File: src/rtl/reflet_rom_loader.sv
// Boot loader: validates the "ASRM" header of a synchronous byte ROM, then
// streams the whole image into a RAM write port while the CPU is held off.
//
// state | meaning
// IDLE  | waiting for start after reset
// MAGIC | reading header bytes 0..3 and comparing with MAGIC
// COPY  | streaming ROM bytes 0..ROM_SIZE-1 into RAM
// DONE  | image copied, done held until next start
// ERROR | header mismatch, error held until next start
module reflet_rom_loader #(
  parameter int                    ADDR_WIDTH = 8,
  parameter int                    ROM_SIZE   = 256,
  parameter logic [31:0]           MAGIC      = 32'h4153524D,
  parameter logic [ADDR_WIDTH-1:0] RAM_BASE   = '0
) (
  input  logic                  clk,
  input  logic                  reset,
  input  logic                  start,
  output logic [ADDR_WIDTH-1:0] rom_addr,
  output logic                  rom_enable,
  input  logic [7:0]            rom_data,
  output logic [ADDR_WIDTH-1:0] ram_addr,
  output logic [7:0]            ram_data,
  output logic                  ram_wr,
  output logic                  busy,
  output logic                  done,
  output logic                  error
);

  localparam int             CW     = ADDR_WIDTH + 1;
  localparam logic [CW-1:0]  SIZE_C = CW'(ROM_SIZE);
  localparam logic [CW-1:0]  HDR_C  = CW'(4);

  typedef enum logic [2:0] {
    S_IDLE,
    S_MAGIC,
    S_COPY,
    S_DONE,
    S_ERROR
  } state_t;

  state_t                  state, state_nx;
  logic [CW-1:0]           issue_cnt, issue_nx;
  logic [CW-1:0]           recv_cnt, recv_nx;
  logic                    rd_pend, pend_nx;
  logic                    hdr_bad, bad_nx;
  logic                    drain, drain_nx;
  logic [ADDR_WIDTH-1:0]   waddr_nx;
  logic [7:0]              wdata_nx;
  logic                    wr_nx;
  logic                    issuing;
  logic                    sample;
  logic [7:0]              exp_byte;

  always_ff @(posedge clk or negedge reset) begin
    if (!reset) begin
      state     <= S_IDLE;
      issue_cnt <= '0;
      recv_cnt  <= '0;
      rd_pend   <= 1'b0;
      hdr_bad   <= 1'b0;
      drain     <= 1'b0;
      ram_addr  <= '0;
      ram_data  <= '0;
      ram_wr    <= 1'b0;
    end else begin
      state     <= state_nx;
      issue_cnt <= issue_nx;
      recv_cnt  <= recv_nx;
      rd_pend   <= pend_nx;
      hdr_bad   <= bad_nx;
      drain     <= drain_nx;
      ram_addr  <= waddr_nx;
      ram_data  <= wdata_nx;
      ram_wr    <= wr_nx;
    end
  end

  always_comb begin
    issuing = 1'b0;
    if (state == S_MAGIC)     issuing = !hdr_bad && (issue_cnt < HDR_C);
    else if (state == S_COPY) issuing = (issue_cnt < SIZE_C);
    sample = rd_pend && (((state == S_MAGIC) && !hdr_bad) || (state == S_COPY));
    case (recv_cnt[1:0])
      2'd0:    exp_byte = MAGIC[31:24];
      2'd1:    exp_byte = MAGIC[23:16];
      2'd2:    exp_byte = MAGIC[15:8];
      default: exp_byte = MAGIC[7:0];
    endcase
    rom_addr   = issuing ? issue_cnt[ADDR_WIDTH-1:0] : '0;
    rom_enable = ((state == S_MAGIC) && !hdr_bad) || (state == S_COPY);
    busy       = (state == S_MAGIC) || (state == S_COPY);
    done       = (state == S_DONE);
    error      = (state == S_ERROR);
  end

  always_comb begin
    state_nx = state;
    issue_nx = issue_cnt + CW'(issuing);
    recv_nx  = recv_cnt;
    pend_nx  = issuing;
    bad_nx   = hdr_bad;
    drain_nx = drain;
    waddr_nx = ram_addr;
    wdata_nx = ram_data;
    wr_nx    = 1'b0;
    case (state)
      S_IDLE, S_DONE, S_ERROR: begin
        if (start) begin
          state_nx = S_MAGIC;
          issue_nx = '0;
          recv_nx  = '0;
          pend_nx  = 1'b0;
          bad_nx   = 1'b0;
          drain_nx = 1'b0;
        end
      end
      S_MAGIC: begin
        // After a mismatch, one cycle lets the read already in flight drain
        if (hdr_bad) begin
          pend_nx = 1'b0;
          if (drain) state_nx = S_ERROR;
          else       drain_nx = 1'b1;
        end else if (sample) begin
          if (rom_data != exp_byte) begin
            bad_nx = 1'b1;
          end else if (recv_cnt == HDR_C - CW'(1)) begin
            state_nx = S_COPY;
            issue_nx = '0;
            recv_nx  = '0;
            pend_nx  = 1'b0;
          end else begin
            recv_nx = recv_cnt + CW'(1);
          end
        end
      end
      S_COPY: begin
        if (sample) begin
          wr_nx    = 1'b1;
          wdata_nx = rom_data;
          waddr_nx = RAM_BASE + recv_cnt[ADDR_WIDTH-1:0];
          recv_nx  = recv_cnt + CW'(1);
        end
        if (ram_wr && (recv_cnt == SIZE_C)) state_nx = S_DONE;
      end
      default: state_nx = S_IDLE;
    endcase
  end

endmodule
File: config.mk
export PLATFORM = ihp-sg13g2
export DESIGN_NAME = reflet_rom_loader
export DESIGN_NICKNAME = d
export VERILOG_FILES = /design/src/rtl/reflet_rom_loader.sv
export SDC_FILE = /design/constraint.sdc
export NUM_CORES = 1
export LEC_CHECK = 0
export BUFFER_PORTS_ARGS = -buffer_cell sg13g2_buf_2
export CAP_MARGIN = 10
export CORE_MARGIN = 30
export CORE_UTILIZATION = 40
export CTS_CLUSTER_SIZE = 8
export DETAILED_ROUTE_END_ITERATION = 8
export PLACE_DENSITY_LB_ADDON = 0.3
export SLEW_MARGIN = 20
export SYNTH_ARGS = -nofsm -noshare
export SYNTH_HDL_FRONTEND = slang
export SYNTH_SLANG_ARGS = --single-unit
File: constraint.sdc
create_clock -name clk -period 1.6 [get_ports clk]
set_input_delay 0 -clock clk [delete_from_list [all_inputs] [get_ports clk]]
set_output_delay 0 -clock clk [all_outputs]
set_load 0.05 [all_outputs]
==> out/qor.yml, run 1 <==
yosysUniqueCellTypes: 35
drc: 0
synth_seq_area_share_pct: 51.2
path_buf_inv: 1
timing.fmax_ghz: 0.689
portBuffers: 39
die_h_um: 159
place.gp.congestion: 0.505
layout_commonest_cell: "dfrbpq_1"
power_frac_seq_pct: 56.9
final_cell_mix: "dfrbpq_1 (41), buf_2 (40), nor2_1 (25)"
rsz0062_at_grt: "false"
crit_chain: "nor4_2 -> nand3b_1 -> nor3_2 -> nand4_1 -> o21ai_1 -> buf_1 -> nor2_1"
grt_overflow: 0
power_frac_comb_pct: 27.3
nWellTaps: 0
crit_end: "issue_cnt[1]"
wl_um: 7640
area_growth_pct: 19.1
crit_path_start: "recv_cnt[5]"
worst_ep_required_time_ps: 1710
drv_slew: 0
worstRegToRegCells: 7
die_w_um: 159
drv_fanout: 0
rows: 26
num_vias: 1836
antenna_found_initial: 0
grt_pass1_vias: 1856
synth_comb_area_leader: "simple AND/OR/NAND/NOR gates"
r2r-start: "recv_cnt[5]"
cts_buffers: 9
yosys-top-cells-area: "dfrbpq_1 (51%), mux2_1 (6.9%), nor2_1 (4.6%), o21ai_1 (4.2%), a21oi_1 (3.9%)"
core_um2: 9670
worstMarginPinSlew_ps: 262
finalCritPeriodShare_pct: 90.7
reg2reg_slack_ps: 150
tns_ps: 0
critPathMaxFanout: 8
synth-seq-cells: 41
viasPerCell: 6.00
ir_worst_vdd_v: 0.00650
synth_largest_area_cell: "dfrbpq_1"
arrival_ps: 1560
synthCells: 226
synth_top_area_share_pct: 51.2
clk_latency_ps: 230
seq_area_um2: 2010
fin_worst_skew_ps: 3.95
multi_input_area_um2: 1750
hpwl_um: 5840
power_w: 0.00292
slowest_stage: "dfrbpq_1"
setup_violations: 0
min_period_ps: 1450
p_sw_share_pct: 28.5
htree_levels: 3
grt_max_degree: 9
switching_power_w: 0.000830
drtIter0Drc: 115
syn_area_per_cell_um2: 17.4
synth_compound_area_share_pct: 9.71
numPlacedInstances: 280
cp_top_family: "simple AND/OR/NAND/NOR gates"
start_util_pct: 40.6
synth-simple-area-share_pct: 24.2
antennaDiodeCount: 0
first_pass_iters: 4
regToRegEndpoint: "issue_cnt[1]"
slew_headroom_pct: 89.6
maxCapViolCount: 0
hold_path.class: "primary input to register"
fin_cells: 306
wl_metal2_um: 3910
metal4_length_um: 191
p_clk_share_pct: 15.8
max_stage_delay_ps: 240
synth-xor-area-share_pct: 3.33
drive_gt1_share_pct: 19.0
cts_root_buffer: "buf_4"
holdWs_ps: 24.7
holdPathStages: 3
wl_metal3_um: 3540
powerDensity_nw_per_um2: 625
cts.sinks: 41
worstSetupPathType: "register to register"
synth_mux_area_share_pct: 6.94
ios: 40
clockBufferDepth: 2
fillCellCount: 563
final_antenna_net_count: 0
ys.warnings.count: 1
nNetsFinal: 312
hold_viol_final: 0
clkTransAtPathRegs_ps: 50
worst_setup_path_start_kind: "register"
power.leakage_nw: 338
wl_per_cell_um: 25.0
grt_first_pass_wirelength_um: 11800
p_int_w: 0.00209
outcome: "finished, final reports clean"
crit_cells: 7
endpoint_kind: "register"
die_area_um2: 25300
cts_tree: "done"
grtUsageTotal_pct: 4.11
syn-cell-area_um2: 3920
syn_nets: 237
synthesized netlist by cell type (all sizes together):
master,number
nor2,25
or3,5
nor2b,8
dfrbpq,41
nand3,7
inv,13
and3,1
nand2,14
xnor2,6
nor3,6
nor4,3
a22oi,2
nand3b,3
a221oi,1
xor2,3
or2,3
a21o,1
buf,8
and4,1
o21ai,18
and2,10
mux2,15
a21oi,18
nand4,8
or4,3
nand2b,3
worst min path at each step:
| stage | from | end | slack, ps |
|---|---|---|---|
| 6_report | start | state[0] | 20 |
| 5_1_grt | start | state[0] | 20 |
| 4_1_cts | start | state[0] | 10 |
| 3_5_place_dp | reset | ram_addr[5] | 180 |
| 3_3_place_gp | reset | ram_addr[5] | 180 |
| 2_1_floorplan | reset | drain | 100 |
power by group through the flow:
stage / sequential [W] / clock, W / combinational, W
global placement: 0.00168 / 0 / 0.000763
floorplan: 0.00166 / 0 / 0.000610
CTS: 0.00166 / 0.000478 / 0.000788
finish: 0.00166 / 0.000461 / 0.000796
detailed placement: 0.00168 / 0 / 0.000771
global route: 0.00167 / 0.000514 / 0.000878
repair_timing:
item                       4_1_cts  5_1_grt
setup buffers                    0        1
setup endpoints to repair        0        1
hold endpoints to repair         9        0
hold buffers                     9        0
gates resized for setup          0        1
worst register-to-register path, stage by stage (launching register included):
cell	delay [ps]
dfrbpq_1	240
nor4_2	160
nand3b_1	160
nor3_2	140
nand4_1	170
o21ai_1	170
buf_1	210
nor2_1	80
cells by family after synthesis:
logic type | after synthesis
compound gates | 40
simple gates | 100
mux | 15
xor+xnor | 9
flops | 41
buf+inv | 21
final cells by class:
cell class / count / area share [%]
Clock buffer: 9 / 2.80
Inverter: 13 / 1.52
Clock inverter: 7 / 0.816
Sequential cell: 41 / 43.0
Multi-Input combinational cell: 164 / 37.4
Timing Repair Buffer: 72 / 14.5
metal layers:
metal   part of all wire (%)  global-route usage (%)  vias to the layer above
Metal1                     -                       -                      968
Metal2                    51                    10.1                      834
Metal3                    46                    6.67                       34
Metal4                   2.5                       0                        0
Metal5                     0                       0                        -
stage by stage:
| stage | area [um2] | util, % | worst slack (ps) |
|---|---|---|---|
| after floorplan | 3920 | - | 159 |
| after global placement | 4340 | 44.8 | 199 |
| after detailed placement | 4340 | 44.8 | 186 |
| after CTS | 4650 | 48.1 | 60.4 |
| after global routing | 4670 | 48.3 | 9.42 |
| final | 4670 | 48.3 | 149 |
state kept, by name (all words and copies together) (netlist names):
register,flops
drain,1
hdr_bad,1
issue_cnt,9
ram_addr,8
ram_data,8
ram_wr,1
rd_pend,1
recv_cnt,9
state,3
Power figures use the tool's default switching activity.
==> run 2: changes to the inputs <==
==> constraint.sdc (replaced) <==
create_clock -name clk -period 1.2 [get_ports clk]
set_input_delay 0.06 -clock clk [delete_from_list [all_inputs] [get_ports clk]]
set_output_delay 0.06 -clock clk [all_outputs]
set_load 0.05 [all_outputs]
==> out/qor.yml, run 2 (synthesis gave the netlist of run 1 again) <==
clk_latency_ps: 230
grt_max_degree: 9
portBuffers: 39
nWellTaps: 0
wl_um: 8650
cp_top_family: "simple AND/OR/NAND/NOR gates"
outcome: "complete, but fails checks"
crit_chain: "buf_1 -> buf_8 -> nand2b_2 -> nor3_2 -> buf_2 -> buf_2 -> and4_2 -> nand2_2 -> xor2_1 -> nor2_2"
multi_input_area_um2: 1840
slew_headroom_pct: 90.0
layout_commonest_cell: "buf_1"
reg_top3: "issue_cnt x9, recv_cnt x9"
fin_worst_skew_ps: 5.52
final_antenna_net_count: 0
timing.fmax_ghz: 0.760
rsz0062_at_grt: "true"
crit_end: "issue_cnt[7]"
hpwl_um: 6230
clockBufferDepth: 2
wl_metal2_um: 4480
antenna_found_initial: 0
worstMarginPinSlew_ps: 251
die_w_um: 159
metal2_usage_pct: 10.9
min_period_ps: 1320
crit_cells: 10
clkTransAtPathRegs_ps: 50
critPathMaxFanout: 4
core_um2: 9670
drc: 0
die_area_um2: 25300
htree_levels: 3
area_growth_pct: 37.4
grt_pass1_vias: 2070
p_int_w: 0.00314
grtUsageTotal_pct: 4.56
endpoint_kind: "register"
wl_per_cell_um: 23.9
worstSetupPathType: "register to register"
max_stage_delay_ps: 220
antennaDiodeCount: 0
worstRegToRegCells: 10
path_buf_inv: 4
numPlacedInstances: 317
power_w: 0.00443
fin_cells: 362
grt_first_pass_wirelength_um: 13300
place.gp.congestion: 0.515
critPathMostFrequentCell: "buf_2"
reg2reg_slack_ps: -120
grt_most_used_layer: "Metal2"
seq_area_um2: 2020
first_pass_iters: 4
p_sw_share_pct: 29.1
viasPerCell: 5.65
drv_slew: 0
grt_overflow: 0
rows: 26
worst_ep_required_time_ps: 1310
finalCritPeriodShare_pct: 110
ios: 40
regToRegEndpoint: "issue_cnt[7]"
power_frac_comb_pct: 36.4
fillCellCount: 557
maxCapViolCount: 0
cts_buffers: 9
die_h_um: 159
crit_path_start: "state[1]"
cts_tree: "done"
power.leakage_nw: 300
final_cell_mix: "buf_1 (69), dfrbpq_1 (37), buf_2 (37)"
r2r-start: "state[1]"
slowest_stage: "dfrbpq_2"
switching_power_w: 0.00129
setup_violations: 23
num_vias: 2044
grtUsagemetal3_pct: 7.64
worst_setup_path_start_kind: "register"
cts.sinks: 41
hold_viol_final: 0
grt_util_metal4_pct: 0
hold_path.class: "primary input to register"
drtIter0Drc: 121
drv_fanout: 0
p_clk_share_pct: 14.0
arrival_ps: 1430
violations: "negative setup slack"
ir_worst_vdd_v: 0.00724
nNetsFinal: 368
wl_metal3_um: 3860
powerDensity_nw_per_um2: 821
metal4_length_um: 300
start_util_pct: 40.6
power_frac_seq_pct: 49.6
drive_gt1_share_pct: 28.7
setup_slack_ps: -115
cts_root_buffer: "buf_4"
## run 2: layer usage
metal,up-vias,share of wire [%]
Metal1,1088,-
Metal2,907,52
Metal3,49,45
Metal4,0,3.5
Metal5,-,0
## run 2: worst min-delay path by stage
stage	start	to	slack [ps]	cells past startpoint
floorplan	reset	drain	160	0
global placement	rom_data[5]	ram_data[5]	260	2
detailed placement	rom_data[6]	ram_data[6]	260	2
CTS	rom_data[6]	ram_data[6]	20	2
global route	rom_data[6]	ram_data[6]	6	2
finish	rom_data[6]	ram_data[6]	30	2
## run 2: cell type report
cell class                      count  share of cell area [%]
Sequential cell                    41                    37.4
Clock inverter                      7                   0.707
Clock buffer                        9                    2.42
Inverter                           13                    1.31
Multi-Input combinational cell    164                    34.2
Timing Repair Buffer              128                    24.0
## run 2: per-stage QoR
stage	setup WS, ps	util, %	setup TNS (ps)	hold WS (ps)	area [um2]
floorplan	-26.0	-	-61.5	157	3940
global placement	-54.1	48.4	-444	263	4680
detailed placement	-85.5	48.4	-983	264	4680
CTS	-55.9	54.4	-629	20.4	5260
global route	-180	55.7	-4100	5.51	5390
finish	-115	55.7	-1140	33.4	5390
## run 2: worst reg2reg max path: stages (launching register included)
cell and delay [ps]:
dfrbpq_2 220, buf_1 100, buf_8 80, nand2b_2 70, nor3_2 120, buf_2 130, buf_2 80, and4_2 190
nand2_2 60, xor2_1 110, nor2_2 60
## run 2: timing repair
action,CTS,global route
resized for setup,39,23
setup endpoints to repair,41,44
hold endpoints to repair,0,0
hold buffers,0,0
setup buffers,29,5
pin swaps,19,14
## run 2: power by group through the flow
stage | logic [W] | registers [W] | clock network [W]
2_1_floorplan | 0.000829 | 0.00222 | 0
3_3_place_gp | 0.00123 | 0.00221 | 0
3_5_place_dp | 0.00125 | 0.00221 | 0
4_1_cts | 0.00152 | 0.00219 | 0.000639
5_1_grt | 0.00175 | 0.00221 | 0.000685
6_report | 0.00161 | 0.00219 | 0.000621
==> run 3: changes to the inputs <==
ABC_CLOCK_PERIOD_IN_PS = 1200   (was default)
CELL_PAD_IN_SITES_DETAIL_PLACEMENT = 2   (was default)
CELL_PAD_IN_SITES_GLOBAL_PLACEMENT = 2   (was default)
CORE_UTILIZATION = 34   (was 40)
==> out/qor.yml, run 3 (synthesis gave the netlist of run 1 again) <==
switching_power_w: 0.00133
dpl_cell_area_um2: 4640
holdPathStages: 2
min_period_ps: 1380
power.leakage_nw: 403
reg2reg_slack_ps: -180
cts_root_buffer: "buf_4"
nWellTaps: 0
start_util_pct: 34.6
drv_slew: 0
hold_viol_final: 0
power_frac_seq_pct: 49.3
wl_metal2_um: 5710
rsz0062_at_grt: "true"
p_int_w: 0.00312
clk_latency_ps: 230
hold_path.class: "primary input to register"
cts.sinks: 41
arrival_ps: 1490
antennaDiodeCount: 0
ir_worst_vdd_v: 0.00630
worstSetupPathType: "register to register"
tns_ps: -2300
crit_end: "recv_cnt[7]"
worst_ep_required_time_ps: 1310
wl_per_cell_um: 28.1
clkTransAtPathRegs_ps: 50
core_um2: 11300
grt_max_degree: 9
powerDensity_nw_per_um2: 840
portBuffers: 39
num_vias: 2035
regToRegEndpoint: "recv_cnt[7]"
design_area_um2: 5310
worstRegToRegCells: 9
drive_gt1_share_pct: 29.5
grt_overflow: 0
final_antenna_net_count: 0
fin_worst_skew_ps: 3.57
cts_hold_buffers: 0
wl_um: 9920
worstMarginPinSlew_ps: 267
r2r-start: "state[1]"
cts_buffers: 9
die_h_um: 167
first_pass_iters: 4
violations: "negative setup slack"
area_growth_pct: 35.4
wl_metal3_um: 4170
drc: 0
drv_fanout: 0
timing.fmax_ghz: 0.724
final_cell_mix: "buf_1 (54), buf_2 (44), dfrbpq_1 (38)"
die_area_um2: 28000
post-route-util_pct: 46.9
die_w_um: 167
maxCapViolCount: 0
worst_setup_path_start_kind: "register"
finalCritPeriodShare_pct: 115
fillCellCount: 734
power_frac_comb_pct: 36.5
outcome: "complete, but fails checks"
critPathMostFrequentCell: "o21ai_1"
nNetsFinal: 359
htree_levels: 3
reg_top3: "issue_cnt x9, recv_cnt x9"
layout_commonest_cell: "buf_1"
p_sw_share_pct: 29.9
grtUsageTotal_pct: 4.78
cts_tree: "done"
critPathMaxFanout: 8
endpoint_kind: "register"
p_clk_share_pct: 14.2
slew_headroom_pct: 89.4
clockBufferDepth: 2
metal4_length_um: 42
slowest_stage: "dfrbpq_2"
grt_first_pass_wirelength_um: 15000
hpwl_um: 7400
grt_pass1_vias: 2163
crit_path_start: "state[1]"
place.gp.congestion: 0.505
setup_violations: 26
ios: 40
pre_cts_ws_ps: -81.8
viasPerCell: 5.76
crit_chain: "buf_8 -> nor2_1 -> a221oi_1 -> o21ai_1 -> buf_1 -> nand3_1 -> buf_4 -> or4_1 -> o21ai_1"
rows: 28
max_stage_delay_ps: 210
antenna_found_initial: 0
setup_slack_ps: -181
drtIter0Drc: 96
## run 3: cell types whose count changed in the layout (fill, tap and decap cells not counted), moves of 2 or more
cell,change
buf_1,-15
buf_2,+7
a21oi_1,+2
a21oi_2,-2
buf_4,-2
nand2_1,+2
nand2_2,-2
## run 3: repair_timing
item	4_1_cts	5_1_grt
gates resized for setup	38	19
pin swaps	16	12
setup buffers	21	13
endpoints found under the setup margin	45	47
## run 3: layout make-up
| type | instances | area, um2 | area share [%] |
|---|---|---|---|
| sequential | 41 | 2010 | 37.9 |
| multi-input combinational | 164 | 1820 | 34.2 |
| timing repair buffer | 119 | 1240 | 23.4 |
| clock buffer | 9 | 131 | 2.46 |
| inverter | 13 | 70.8 | 1.33 |
| clock inverter | 7 | 38.1 | 0.717 |
## run 3: power by group through the flow
stage	logic (W)	clock network (W)	registers, W
after global placement	0.00125	0	0.00221
after detailed placement	0.00128	0	0.00222
after floorplan	0.000829	0	0.00222
final	0.00163	0.000634	0.00220
after CTS	0.00152	0.000657	0.00220
after global routing	0.00178	0.000708	0.00221
## run 3: per-stage QoR
step | cells | hold slack, ps | power, W
after floorplan | 226 | 157 | 0.00305
after global placement | 312 | 263 | 0.00346
after detailed placement | 312 | 268 | 0.00350
after CTS | 347 | 15.0 | 0.00437
after global routing | 353 | 2.94 | 0.00470
final | 353 | 28.9 | 0.00446
## run 3: critical path, delay by kind of cell, from the launching register on
kind                   cells  cell delay [ps]
buffers and inverters      3              330
AOI/OAI and AO/OA          3              320
and+or+nand+nor            3              400
DFF                        1              210
## run 3: per-layer routing
layer   part of all wire [%]  up-vias  global-route usage (%)
Metal3                    42       17                    7.09
Metal4                  0.42        0                       0
Metal2                    58      947                    12.6
Metal5                     0        -                       0
Metal1                     -     1071                       -
## run 3: how the worst min path moves through the flow
stage	from	endpoint
after floorplan	reset	drain
after global placement	rom_data[5]	ram_data[5]
after detailed placement	rom_data[5]	ram_data[5]
after CTS	rom_data[5]	ram_data[5]
after global routing	rom_data[6]	ram_data[6]
final	rom_data[6]	ram_data[6]
